===== src/rtl/ifetch_pkg.sv =====
// Shared widths and the fetch-buffer entry type for the instruction fetch unit.
package ifetch_pkg;

  localparam int XLEN    = 32;
  localparam int ILEN    = 32;
  localparam int ROM_AW  = 10;
  localparam int PC_STEP = 4;

  typedef struct packed {
    logic [XLEN-1:0] pc;
    logic [ILEN-1:0] instr;
  } fetch_entry_t;

  function automatic logic [XLEN-1:0] word_align(input logic [XLEN-1:0] addr);
    return {addr[XLEN-1:2], 2'b00};
  endfunction

endpackage


===== src/rtl/ifetch_fifo.sv =====
// Synchronous fetch buffer: power-of-two depth, flush wins over push/pop,
// push accepted when full if a pop happens in the same cycle.
module ifetch_fifo
  import ifetch_pkg::*;
#(
  parameter int DEPTH = 2
) (
  input  logic         clk,
  input  logic         rst_n,
  input  logic         flush_i,
  input  logic         push_i,
  input  fetch_entry_t push_data_i,
  input  logic         pop_i,
  output logic         full_o,
  output logic         empty_o,
  output fetch_entry_t head_o
);

  localparam int PW = $clog2(DEPTH);
  localparam int CW = PW + 1;

  fetch_entry_t   mem_q [DEPTH];
  logic [PW-1:0]  rd_ptr_q;
  logic [PW-1:0]  wr_ptr_q;
  logic [CW-1:0]  count_q;
  logic           do_push_s;
  logic           do_pop_s;

  assign empty_o   = (count_q == CW'(0));
  assign full_o    = (count_q == CW'(DEPTH));
  assign do_pop_s  = pop_i && !empty_o;
  assign do_push_s = push_i && (!full_o || do_pop_s);
  assign head_o    = mem_q[rd_ptr_q];

  // Pointer and occupancy bookkeeping.
  always_ff @(posedge clk or negedge rst_n) begin
    if (!rst_n) begin
      rd_ptr_q <= '0;
      wr_ptr_q <= '0;
      count_q  <= '0;
    end else if (flush_i) begin
      rd_ptr_q <= '0;
      wr_ptr_q <= '0;
      count_q  <= '0;
    end else begin
      if (do_push_s) wr_ptr_q <= wr_ptr_q + PW'(1);
      if (do_pop_s)  rd_ptr_q <= rd_ptr_q + PW'(1);
      case ({do_push_s, do_pop_s})
        2'b10:   count_q <= count_q + CW'(1);
        2'b01:   count_q <= count_q - CW'(1);
        default: count_q <= count_q;
      endcase
    end
  end

  // Storage is cleared on reset so the head reads zero while held in reset.
  always_ff @(posedge clk or negedge rst_n) begin
    if (!rst_n) begin
      for (int i = 0; i < DEPTH; i++) mem_q[i] <= '0;
    end else if (do_push_s && !flush_i) begin
      mem_q[wr_ptr_q] <= push_data_i;
    end
  end

endmodule


===== src/rtl/ifetch_unit.sv =====
// Instruction fetch unit: PC register, ROM addressing and redirect control
// around an ifetch_fifo. Optional IFETCH_HALT_ON_ZERO_EN stops fetch on a zero word.
module ifetch_unit
  import ifetch_pkg::*;
#(
  parameter logic [XLEN-1:0] RESET_PC   = 32'h0000_0000,
  parameter int              FIFO_DEPTH = 2
) (
  input  logic              clk,
  input  logic              rst_n,
  output logic [ROM_AW-1:0] rom_addr,
  input  logic [ILEN-1:0]   rom_data,
  output logic [ILEN-1:0]   instr,
  output logic [XLEN-1:0]   instr_pc,
  output logic              instr_valid,
  input  logic              instr_ready,
  input  logic              redirect_valid,
  input  logic [XLEN-1:0]   redirect_pc,
  output logic              halted
);

  logic [XLEN-1:0] fetch_pc_q;
  logic [XLEN-1:0] fetch_pc_d;
  logic            fifo_full_s;
  logic            fifo_empty_s;
  logic            fifo_push_s;
  logic            fifo_pop_s;
  logic            fetch_slot_s;
  logic            zero_word_s;
  logic            redirect_lsb_unused;
  fetch_entry_t    push_entry_s;
  fetch_entry_t    head_s;

  assign rom_addr            = fetch_pc_q[ROM_AW+1:2];
  assign instr_valid         = !fifo_empty_s;
  assign instr               = head_s.instr;
  assign instr_pc            = head_s.pc;
  assign push_entry_s        = '{pc: fetch_pc_q, instr: rom_data};
  assign redirect_lsb_unused = ^redirect_pc[1:0];
  assign fetch_slot_s        = (!fifo_full_s || (instr_valid && instr_ready)) && !halted;

  // Fetch/pop decision; a redirect discards whatever this cycle would have done.
  always_comb begin
    fifo_push_s = 1'b0;
    fifo_pop_s  = 1'b0;
    fetch_pc_d  = fetch_pc_q;
    if (redirect_valid) begin
      fetch_pc_d = word_align(redirect_pc);
    end else begin
      fifo_pop_s = instr_valid && instr_ready;
      if (fetch_slot_s && !zero_word_s) begin
        fifo_push_s = 1'b1;
        fetch_pc_d  = fetch_pc_q + XLEN'(PC_STEP);
      end else begin
        fetch_pc_d = fetch_pc_q;
      end
    end
  end

  // Fetch PC register.
  always_ff @(posedge clk or negedge rst_n) begin
    if (!rst_n) fetch_pc_q <= RESET_PC;
    else        fetch_pc_q <= fetch_pc_d;
  end

`ifdef IFETCH_HALT_ON_ZERO_EN
  logic halted_q;
  logic halted_d;

  assign zero_word_s = (rom_data == ILEN'(0));
  assign halted      = halted_q;

  // Halt latches on a zero fetch and only a redirect or reset releases it.
  always_comb begin
    halted_d = halted_q;
    if (redirect_valid)                   halted_d = 1'b0;
    else if (fetch_slot_s && zero_word_s) halted_d = 1'b1;
    else                                  halted_d = halted_q;
  end

  always_ff @(posedge clk or negedge rst_n) begin
    if (!rst_n) halted_q <= 1'b0;
    else        halted_q <= halted_d;
  end
`else
  assign zero_word_s = 1'b0;
  assign halted      = 1'b0;
`endif

  ifetch_fifo #(
    .DEPTH (FIFO_DEPTH)
  ) u_fifo (
    .clk         (clk),
    .rst_n       (rst_n),
    .flush_i     (redirect_valid),
    .push_i      (fifo_push_s),
    .push_data_i (push_entry_s),
    .pop_i       (fifo_pop_s),
    .full_o      (fifo_full_s),
    .empty_o     (fifo_empty_s),
    .head_o      (head_s)
  );

endmodule


===== config.mk =====
export PLATFORM = ihp-sg13g2
export DESIGN_NAME = ifetch_unit
export DESIGN_NICKNAME = d
export VERILOG_FILES = /design/src/rtl/ifetch_pkg.sv /design/src/rtl/ifetch_fifo.sv /design/src/rtl/ifetch_unit.sv
export SDC_FILE = /design/constraint.sdc
export NUM_CORES = 1
export LEC_CHECK = 0
export ABC_CLOCK_PERIOD_IN_PS = 4300
export BUFFER_PORTS_ARGS = -buffer_cell sg13g2_buf_1
export CAP_MARGIN = 20
export CORE_AREA = 20 20 216 141
export DETAILED_ROUTE_END_ITERATION = 12
export DIE_AREA = 0 0 236 161
export GPL_TIMING_DRIVEN = 0
export PLACE_DENSITY = 0.88
export SLEW_MARGIN = 40
export SYNTH_ARGS = -nofsm -noshare
export SYNTH_HDL_FRONTEND = slang
export SYNTH_HIERARCHICAL = 1
export SYNTH_SLANG_ARGS = --single-unit

===== constraint.sdc =====
create_clock -name clk -period 4.3 [get_ports clk]
set_input_delay 0.43 -clock clk [delete_from_list [all_inputs] [get_ports clk]]
set_output_delay 0.43 -clock clk [all_outputs]
set_load 0.01 [all_outputs]

==> reports/metrics.csv, run 1 <==
metric,value,unit
number of different library cells in the post-synthesis netlist,30,
number of top-level design ports,144,
placeable core area,22950,um2
number of DRC markers in iteration 0,382,
proportion of layout cells with a drive suffix above 1,8.444,%
Worst Hold Slack,223.5,ps
critical path's most frequent cell,sg13g2_buf_1,
startpoint type of the worst setup path,input pin,
clk root buf,sg13g2_buf_8,
worst-path cell chain,buf_1 -> buf_1 -> buf_1 -> buf_1 -> nor2_1 -> o21ai_1 -> nor3_2 -> buf_8 -> buf_1 -> buf_16 -> buf_1 -> mux2_1,
"Seq/Total Area, Yosys",57.19,%
violations in the final reports,max-fanout violations,
Chip Width,236,um
final hold violation count,0,
Worst IR Drop VDD,5.098,mV
Cell Count Post-Placement,778,
final core utilization,73.49,%
number of buffers between clock root and the deepest sink,3,
count of input and output buffers,139,
synthesized flop and latch total,162,
latest clock arrival within the worst-skew pair,370,ps
Antenna diodes,0,
routed length per placed instance,35.16,um
Post-Layout Cell Count,829,
wire length of the first global-routing pass,44.19,mm
filler cell count in the final layout,883,
post_cts resized,0,
Final Wtd Congestion,0.5141,
Reg2Reg Setup Slack,1880,ps
maximum capacitance violations,0,
count of vias placed by the detailed router,5398,
Slowest cell on crit path,sg13g2_buf_1,
max-fanout violation count,1,
min-delay worst type,input pin to register,
largest net degree at the start of global routing,17,
Layout Nets,897,
"Largest stage delay, worst path",340,ps
kind of critical path,input pin to register,
critical path data arrival time,2680,ps
number of setup violations in the final report,0,
CTS Hold Bufs,0,
areal power density over the cells,302.2,nW/um2
TritonCTS sink count,162,
ANT nets after route,0,
antenna violations before repair,0,
post-synthesis average cell area,24.13,um2
TritonCTS clock tree,built,
shortest clock period the worst path allows after layout,2435,ps
initial core utilization,60.47,%
detailed-route vias per instance,6.511,
Well Taps,0,
fmax,0.4107,GHz
overall global routing resource usage,10.20,%
clock-pin slew reported for the worst setup and hold paths after clock tree synthesis,30,ps
H-tree levels,5,
critical path required time,4540,ps
warnings from Yosys,4,
aggregate negative setup slack,0,ps
setup repair after global routing missed its margin,false,
DR pass1 iterations,5,
WL final,29.15,mm
count of buffers added by post-CTS timing repair for setup,0,
sort of element at the end of the critical path,register,
die height,161,um
Relative slew margins,83.55,%
netlist area before placement,13880,um2
Max Slew Vio Count,0,
peak fanout along the critical path,8,
Final Skew,11.52,ps
final worst path period share,56.62,%
Die ar.,38000,um2
Cell Rows,31,
Least-Margin Pin Slew,412.5,ps
GR Overflow Total,0,
status,"finished, violations left",
vias in the first global route,5787,
clock buffer count from CTS,49,
post-route DRC violation count,0,
synthesized netlist cell count,575,
half-perimeter wire length after placement,22.53,mm
relative area change from synthesis to final layout,21.53,%
leakage power,532.7,nW
-- critical path, delay by kind of cell --
family | cells | cell delay, ps
compound gates | 1 | 200
mux | 1 | 230
buf+inv | 8 | 1420
simple gates | 2 | 380
-- per-layer routing --
metal	track usage (%)	vias to the layer above	wire, um
Metal5	0	-	51
Metal2	25.30	2574	15340
Metal4	0	4	747
Metal3	16.43	150	13010
Metal1	-	2670	-
-- sequential cells by signal (all words and copies together) (netlist names) --
signal,flops
u_fifo/mem_q,128
u_fifo/rd_ptr_q,1
fetch_pc_q,30
u_fifo/count_q,2
u_fifo/wr_ptr_q,1
-- power breakdown --
group	total (W)	switching, W	internal, W
Clock	0.00160	0.000498	0.00110
Combinational	0.000711	0.000296	0.000415
Sequential	0.00278	0.000171	0.00261
-- metrics by stage --
stage	setup slack (ps)	power [W]	cell area (um2)
finish	1865	0.005096	16860
CTS	1914	0.005115	16860
global route	1767	0.005265	16860
global placement	106.1	0.003461	14910
detailed placement	1545	0.003508	15350
floorplan	2689	0.003209	13910
-- logic make-up (layout without fill, tap and decap cells) --
logic type	Yosys count	in the layout	share of synthesized area (%)
other cells	1	5	0.05230
xor+xnor	30	30	3.138
compound gates	40	40	2.654
simple gates	99	99	6.629
mux	193	193	25.24
flops	162	162	57.19
buf+inv	50	300	5.099
-- cell usage in the layout (no fill, tap or decap), drive strengths merged --
cell type,n
a21o,1
a21oi,5
a22oi,1
and2,12
and3,3
and4,2
buf,293
dfrbpq,162
inv,7
mux2,193
nand2,33
nand2b,3
nand3,12
nand3b,1
nand4,18
nor2,8
nor2b,2
nor3,3
nor4,1
o21ai,33
or4,1
tielo,5
xnor2,4
xor2,26
-- area by class of cell --
class                   instances  area, um2  area share [%]
inverters                       5      27.22          0.1614
flip-flops and latches        162       7936           47.06
clock buffers                  49       1504           8.919
clock inverters                 2      10.89         0.06455
multi-input cells             362       5225           30.98
plain buffers                  45      680.4           4.034
tie cells                       5      36.29          0.2152
repair buffers                199       1444           8.564
-- Yosys cell counts --
master / count / share of area (%)
sg13g2_nor2b_1: 2 / 0.13
sg13g2_buf_1: 28 / 1.5
sg13g2_buf_8: 9 / 1.5
sg13g2_and4_1: 2 / 0.21
sg13g2_buf_2: 1 / 0.065
sg13g2_nand3_1: 12 / 0.78
sg13g2_o21ai_1: 33 / 2.2
sg13g2_a22oi_1: 1 / 0.078
sg13g2_tielo: 1 / 0.052
sg13g2_or4_1: 1 / 0.10
sg13g2_xnor2_1: 4 / 0.42
sg13g2_nand4_1: 18 / 1.4
sg13g2_a21o_1: 1 / 0.092
sg13g2_nand2_1: 33 / 1.7
sg13g2_nor4_2: 1 / 0.16
sg13g2_buf_4: 2 / 0.21
sg13g2_nor2_1: 8 / 0.42
sg13g2_nor3_2: 2 / 0.24
sg13g2_mux2_1: 193 / 25
sg13g2_and2_1: 12 / 0.78
sg13g2_dfrbpq_1: 162 / 57
sg13g2_nand2b_2: 1 / 0.10
sg13g2_nor3_1: 1 / 0.065
sg13g2_nand3b_1: 1 / 0.092
sg13g2_buf_16: 5 / 1.6
sg13g2_and3_1: 3 / 0.27
sg13g2_a21oi_1: 5 / 0.33
sg13g2_xor2_1: 26 / 2.7
sg13g2_nand2b_1: 2 / 0.13
sg13g2_inv_1: 5 / 0.20
-- final timing paths --
kind                                    from                end  cells after the start
max                           redirect_valid   u_fifo/mem_q[73]                     12
min                          redirect_pc[26]     fetch_pc_q[26]                      3
max reg2reg                u_fifo/count_q[1]   u_fifo/mem_q[73]                     11
min reg2reg                 u_fifo/mem_q[95]   u_fifo/mem_q[95]                      1
max in group asynchronous              rst_n  u_fifo/mem_q[108]                      5
min in group asynchronous              rst_n    u_fifo/wr_ptr_q                      3
No activity file was read; power rests on OpenSTA's default activity.
==> run 2, diff against run 1 <==
--- a/config.mk
+++ b/config.mk
@@ -5,14 +5,15 @@
 export SDC_FILE = /design/constraint.sdc
 export NUM_CORES = 1
 export LEC_CHECK = 0
-export ABC_CLOCK_PERIOD_IN_PS = 4300
+export ABC_AREA = 1
+export ABC_CLOCK_PERIOD_IN_PS = 2400
 export BUFFER_PORTS_ARGS = -buffer_cell sg13g2_buf_1
 export CAP_MARGIN = 20
-export CORE_AREA = 20 20 216 141
+export CORE_AREA = 20 20 230 149
 export DETAILED_ROUTE_END_ITERATION = 12
-export DIE_AREA = 0 0 236 161
+export DIE_AREA = 0 0 250 169
 export GPL_TIMING_DRIVEN = 0
-export PLACE_DENSITY = 0.88
+export PLACE_DENSITY = 0.82
 export SLEW_MARGIN = 40
 export SYNTH_ARGS = -nofsm -noshare
 export SYNTH_HDL_FRONTEND = slang
==> constraint.sdc (replaced) <==
create_clock -name clk -period 2.4 [get_ports clk]
set_input_delay 0.24 -clock clk [delete_from_list [all_inputs] [get_ports clk]]
set_output_delay 0.24 -clock clk [all_outputs]
set_load 0.01 [all_outputs]
==> reports/metrics.csv, run 2 <==
metric,value,unit
status,"finished, violations left",
violations in the final reports,max-fanout violations,
switching part of the total,21.17,%
Die ar.,42250,um2
ANT nets after route,0,
critical path data arrival time,2580,ps
sort of element at the end of the critical path,register,
number of buffers between clock root and the deepest sink,3,
overall power after layout,0.009294,W
DR pass1 iterations,5,
max-fanout violation count,1,
startpoint type of the worst setup path,register,
clk root buf,sg13g2_buf_8,
critical path required time,2650,ps
peak fanout along the critical path,5,
Worst IR Drop VDD,16.53,mV
Antenna diodes,0,
combinational share of power,15.2,%
Relative slew margins,87.58,%
biggest area consumer among synthesized cells,sg13g2_dfrbpq_1,
length in cells of the worst reg-to-reg path,16,
largest net degree at the start of global routing,17,
half-perimeter wire length after placement,24.65,mm
number of DRC markers in iteration 0,394,
reg2reg start,fetch_pc_q[3],
Well Taps,0,
relative area change from synthesis to final layout,24.22,%
final hold violation count,0,
"commonest non-fill, non-tap cells in the layout","266 x sg13g2_buf_1, 158 x sg13g2_dfrbpq_1, 140 x sg13g2_o21ai_1, 129 x sg13g2_nand2_1, 94 x sg13g2_inv_1",
worst-path cell chain,nand3_1 -> nor3_2 -> nand4_1 -> nor3_2 -> nand4_1 -> buf_2 -> nor3_2 -> nand4_1 -> nor3_2 -> nand4_1 -> nor3_2 -> nand3_1 -> nand2_1 -> nand3_1 -> nand2_1 -> nand2_1,
areal power density over the cells,504.5,nW/um2
Top Registers,"u_fifo/mem_q x128, fetch_pc_q x30, u_fifo/count_q x2",
number of setup violations in the final report,0,
placeable core area,26170,um2
synthesized netlist cell count,830,
sequential group share of total power,53.6,%
die height,169,um
number of different library cells in the post-synthesis netlist,27,
netlist area before placement,14830,um2
overall global routing resource usage,10.46,%
maximum capacitance violations,0,
portion of synthesized cell area occupied by the leading cell type,53.51,%
Reg2Reg Setup Slack,70,ps
synthesized flop and latch total,162,
most used flip-flop cell after synthesis,sg13g2_dfrbpq_1,
Metal2 layer wirelength in the final routing,16.87,mm
count of input and output buffers,140,
min-delay worst type,input pin to register,
Layout Nets,1218,
kind of critical path,register to register,
Final Wtd Congestion,0.5284,
source of the critical timing path,fetch_pc_q[3],
most common library cell in the layout ignoring fill and taps,sg13g2_buf_1,
cell with the most instances after synthesis,sg13g2_dfrbpq_1,
warnings from Yosys,4,
Sw Pwr,0.001968,W
FF-to-FF End,fetch_pc_q[31],
critical path's most frequent cell,sg13g2_nor3_2,
Synth area leaders,"sg13g2_dfrbpq_1 54%, sg13g2_o21ai_1 8.6%, sg13g2_mux2_1 7.8%",
clock buffer count from CTS,49,
routed length per placed instance,29.28,um
initial core utilization,56.68,%
filler cell count in the final layout,1187,
count of vias placed by the detailed router,6846,
shortest clock period the worst path allows after layout,2329,ps
wire length on Metal4,966,um
Slowest cell on crit path,sg13g2_nor3_2,
leakage power,630.0,nW
multi-input gate area in the final layout,5244,um2
cell types with the highest counts after synthesis,"162 x sg13g2_dfrbpq_1, 140 x sg13g2_o21ai_1, 133 x sg13g2_nand2_1, 95 x sg13g2_inv_1, 64 x sg13g2_mux2_1",
setup repair after global routing missed its margin,true,
TritonCTS sink count,162,
Final Skew,4.238,ps
wire length of the first global-routing pass,50.84,mm
Storage cell area,7943,um2
fmax,0.4293,GHz
proportion of power drawn by the clock network,31.2,%
Cell Rows,33,
Max Slew Vio Count,0,
vias in the first global route,7108,
antenna violations before repair,0,
detailed-route vias per instance,5.953,
cell-internal power,0.007326,W
GR Overflow Total,0,
Least-Margin Pin Slew,311.5,ps
"Seq/Total Area, Yosys",53.51,%
WL final,33.67,mm
Critical Path End,fetch_pc_q[31],
post-synthesis average cell area,17.87,um2
post-route DRC violation count,0,
number of top-level design ports,144,
TritonCTS clock tree,built,
proportion of layout cells with a drive suffix above 1,16.70,%
Chip Width,250,um
final worst path period share,97.05,%
register containing the most flip-flops in the final layout,u_fifo/mem_q,
"Largest stage delay, worst path",210,ps
clock-pin slew reported for the worst setup and hold paths after clock tree synthesis,30,ps
CTS Hold Bufs,0,
total Metal3 wirelength after detailed routing,15.84,mm
latest clock arrival within the worst-skew pair,370,ps
H-tree levels,5,
final core utilization,70.41,%
number of flip-flops in the largest register,128,
run 2: changes by cell type after synthesis, sizes merged, moves of 6 or more:
cell | previous run | this run
nand2b | 3 | 11
nor2 | 8 | 19
o21ai | 33 | 140
a21oi | 5 | 16
nor3 | 3 | 9
buf | 45 | 53
nand3 | 12 | 41
and2 | 12 | 0
mux2 | 193 | 64
xor2 | 26 | 2
nand2 | 33 | 195
inv | 5 | 97
nand4 | 18 | 8
run 2: cells by family (layout without fill, tap and decap cells):
logic type	count (synthesis)	count (layout)	share of synthesized area, %
AOI/OAI and AO/OA	160	160	9.835
and+or+nand+nor	288	288	17.01
DFF	162	162	53.51
muxes	64	64	7.830
xor gates and xnor gates	4	4	0.3915
other	1	3	0.04894
buffers and inverters	151	469	11.38
run 2: worst max-delay path: cells and delay by family (launching register included):
kind                   cells  cell delay [ps]
AND/OR/NAND/NOR           15             1920
flip-flops                 1              190
buffers and inverters      1              120
run 2: worst min-delay path by stage:
stage	from	endpoint	cells past startpoint
2_1_floorplan	u_fifo/mem_q[121]	u_fifo/mem_q[121]	2
3_3_place_gp	u_fifo/mem_q[107]	u_fifo/mem_q[107]	2
3_5_place_dp	u_fifo/mem_q[104]	u_fifo/mem_q[104]	2
4_1_cts	redirect_pc[10]	fetch_pc_q[10]	3
5_1_grt	redirect_pc[10]	fetch_pc_q[10]	3
6_report	redirect_pc[10]	fetch_pc_q[10]	3
run 2: routing by layer:
layer | global-route usage, % | share of wire, % | vias up
Metal2 | 24.78 | 50 | 3206
Metal5 | 0 | 0 | -
Metal1 | - | - | 3472
Metal4 | 0.1563 | 2.9 | 0
Metal3 | 17.66 | 47 | 168
run 2: area by class of cell:
class | count | share of cell area [%]
Sequential cell | 162 | 43.12
Clock buffer | 49 | 8.164
Tie cell | 3 | 0.1182
Buffer | 54 | 6.273
Inverter | 97 | 2.915
Multi-Input combinational cell | 516 | 28.46
Clock inverter | 2 | 0.05909
Timing Repair Buffer | 267 | 10.89
run 2: metrics by stage:
| stage | area, um2 | worst slack, ps | hold slack, ps | TNS [ps] | cells |
|---|---|---|---|---|---|
| 3_3_place_gp | 15860 | -1864 | 274.7 | -292050 | 972 |
| 3_5_place_dp | 16400 | -699.5 | 280.9 | -57490 | 1046 |
| 2_1_floorplan | 14850 | 80.54 | 266.5 | 0 | 832 |
| 6_report | 18420 | 70.78 | 39.94 | 0 | 1150 |
| 4_1_cts | 18340 | -68.02 | 23.49 | -283.2 | 1148 |
| 5_1_grt | 18420 | -161.5 | 19.65 | -826.0 | 1150 |
run 2: power by group through the flow:
stage	Clock (W)	Combinational (W)	Sequential [W]
floorplan	0	0.000906	0.00491
global placement	0	0.00129	0.00503
detailed placement	0	0.00138	0.00500
CTS	0.00290	0.00141	0.00498
global route	0.00303	0.00156	0.00504
finish	0.00290	0.00141	0.00498
run 2: repair_timing:
item / CTS / global route
setup buffers: 52 / 12
gates resized for setup: 21 / 18
pin swaps: 13 / 16
setup endpoints to repair: 137 / 110
endpoints found under the hold margin: 0 / 0
==> run 3, diff against run 2 <==
==> config.mk (replaced) <==
export PLATFORM = ihp-sg13g2
export DESIGN_NAME = ifetch_unit
export DESIGN_NICKNAME = d
export VERILOG_FILES = /design/src/rtl/ifetch_pkg.sv /design/src/rtl/ifetch_fifo.sv /design/src/rtl/ifetch_unit.sv
export SDC_FILE = /design/constraint.sdc
export NUM_CORES = 1
export LEC_CHECK = 0
export ABC_CLOCK_PERIOD_IN_PS = 2400
export CAP_MARGIN = 20
export CORE_AREA = 20 20 215 140
export DETAILED_ROUTE_END_ITERATION = 12
export DIE_AREA = 0 0 235 160
export DONT_BUFFER_PORTS = 1
export GPL_TIMING_DRIVEN = 0
export PLACE_DENSITY = 0.81
export SLEW_MARGIN = 20
export SYNTH_ARGS = -nofsm -noshare
export SYNTH_HDL_FRONTEND = slang
export SYNTH_HIERARCHICAL = 1
export SYNTH_SLANG_ARGS = --single-unit
==> reports/metrics.csv, run 3 (synthesis results as in run 1) <==
metric,value,unit
Well Taps,0,
ANT nets after route,0,
Antenna diodes,0,
worst-path cell chain,buf_4 -> nor2_1 -> nand2b_1 -> a21oi_1 -> o21ai_1 -> nor3_2 -> buf_8 -> buf_1 -> buf_8 -> buf_1 -> mux2_1,
half-perimeter wire length after placement,19.62,mm
overall power after layout,0.008964,W
post-route DRC violation count,0,
maximum capacitance violations,0,
Layout Nets,790,
proportion of layout cells with a drive suffix above 1,9.834,%
min-delay worst type,input pin to asynchronous set/reset pin,
wire length of the first global-routing pass,42.31,mm
H-tree levels,5,
placeable core area,22780,um2
max-fanout violation count,1,
kind of critical path,register to register,
number of flip-flops in the largest register,128,
overall global routing resource usage,9.870,%
Chip Width,235,um
detailed-route vias per instance,6.913,
areal power density over the cells,539.2,nW/um2
Final Skew,4.717,ps
final core utilization,72.98,%
relative area change from synthesis to final layout,19.81,%
number of buffers between clock root and the deepest sink,3,
count of buffers added by post-CTS timing repair for setup,0,
status,"finished, violations left",
wire length on Metal4,878,um
Die ar.,37600,um2
leakage power,551.5,nW
latest clock arrival within the worst-skew pair,360,ps
vias in the first global route,5511,
final hold violation count,4,
"CP delay by family, top",buffers and inverters,
clock buffer count from CTS,49,
clk root buf,sg13g2_buf_8,
Slowest cell on crit path,sg13g2_buf_1,
"Largest stage delay, worst path",310,ps
count of input and output buffers,0,
TritonCTS clock tree,built,
initial core utilization,60.92,%
WL final,27.70,mm
setup repair after global routing missed its margin,false,
total Metal3 wirelength after detailed routing,12.40,mm
Metal2 layer wirelength in the final routing,14.42,mm
shortest clock period the worst path allows after layout,2279,ps
TritonCTS sink count,162,
die height,160,um
fmax,0.4387,GHz
antenna violations before repair,0,
final worst path period share,94.97,%
startpoint type of the worst setup path,register,
number of setup violations in the final report,0,
critical path data arrival time,2530,ps
Cell Rows,31,
Max Slew Vio Count,0,
violations in the final reports,"negative hold slack, max-fanout violations",
peak fanout along the critical path,8,
Worst IR Drop VDD,5.003,mV
count of vias placed by the detailed router,4991,
Final Wtd Congestion,0.5204,
Worst Hold Slack,-13.63,ps
Relative slew margins,82.56,%
Least-Margin Pin Slew,437.4,ps
register containing the most flip-flops in the final layout,u_fifo/mem_q,
routed length per placed instance,38.37,um
GR Overflow Total,0,
worst path bufs/invs,5,
sort of element at the end of the critical path,register,
DR pass1 iterations,4,
clock-pin slew reported for the worst setup and hold paths after clock tree synthesis,30,ps
Top Registers,"u_fifo/mem_q x128, fetch_pc_q x30, u_fifo/count_q x2",
most common library cell in the layout ignoring fill and taps,sg13g2_mux2_1,
number of DRC markers in iteration 0,257,
"commonest non-fill, non-tap cells in the layout","193 x sg13g2_mux2_1, 162 x sg13g2_dfrbpq_1, 60 x sg13g2_buf_1, 59 x sg13g2_dlygate4sd3_1, 42 x sg13g2_buf_8",
number of top-level design ports,144,
largest net degree at the start of global routing,163,
critical path required time,2650,ps
run 3: changes by cell type in the layout (fill, tap and decap cells not counted), moves of 12 or more:
| cell | previous run | this run |
|---|---|---|
| sg13g2_dlygate4sd3_1 | 0 | 59 |
| sg13g2_xor2_1 | 2 | 26 |
| sg13g2_nand3_1 | 41 | 12 |
| sg13g2_o21ai_1 | 140 | 33 |
| sg13g2_nand2_2 | 66 | 0 |
| sg13g2_mux2_1 | 64 | 193 |
| sg13g2_and2_1 | 0 | 12 |
| sg13g2_buf_1 | 266 | 60 |
| sg13g2_buf_2 | 19 | 2 |
| sg13g2_inv_1 | 94 | 7 |
| sg13g2_nand2_1 | 129 | 33 |
run 3: final cells by class:
| type | instances | area (um2) |
|---|---|---|
| inverter | 5 | 27.22 |
| sequential | 162 | 7936 |
| buffer | 45 | 680.4 |
| clock inverter | 2 | 10.89 |
| clock buffer | 49 | 1504 |
| multi-input combinational | 362 | 5225 |
| fill | 850 | 6154 |
| tie | 5 | 36.29 |
| timing repair buffer | 92 | 1205 |
run 3: final timing paths:
kind	startpoint	end	slack, ps	depth (start not counted)
min in group clk	rom_data[3]	u_fifo/mem_q[67]	10	1
setup / recovery	u_fifo/count_q[1]	u_fifo/mem_q[41]	120	11
setup reg to reg	u_fifo/count_q[1]	u_fifo/mem_q[41]	120	11
hold reg to reg	u_fifo/mem_q[5]	u_fifo/mem_q[5]	310	1
hold / removal	rst_n	u_fifo/mem_q[2]	-10	0
max in group asynchronous	rst_n	u_fifo/mem_q[14]	2300	0
run 3: repair_timing:
action,4_1_cts,5_1_grt
hold buffers,53,6
setup endpoints to repair,0,24
gates resized for setup,0,1
hold endpoints to repair,71,8
run 3: report_power, final:
part | switching (W) | internal, W
clock | 0.000886 | 0.00198
sequential | 0.000308 | 0.00468
combinational | 0.000437 | 0.000676
total | 0.00163 | 0.00733
run 3: per-stage QoR:
stage                     setup TNS (ps)  std cells  hold slack, ps  instance area [um2]  setup slack, ps
after floorplan                        0        579           298.6                13910            979.4
after global placement                 0        579           307.7                13910            744.8
after detailed placement           -5846        612           309.6                14150           -141.9
after CTS                              0        716           1.181                16530            56.61
after global routing                   0        722           5.251                16630            3.166
final                                  0        722          -13.63                16630            120.6
run 3: layer usage:
layer / vias up / share of wire, % / global-route usage [%]
Metal1: 2457 / - / -
Metal5: - / 0 / 0
Metal3: 138 / 45 / 15.87
Metal4: 0 / 3.2 / 0.4651
Metal2: 2396 / 52 / 24.05
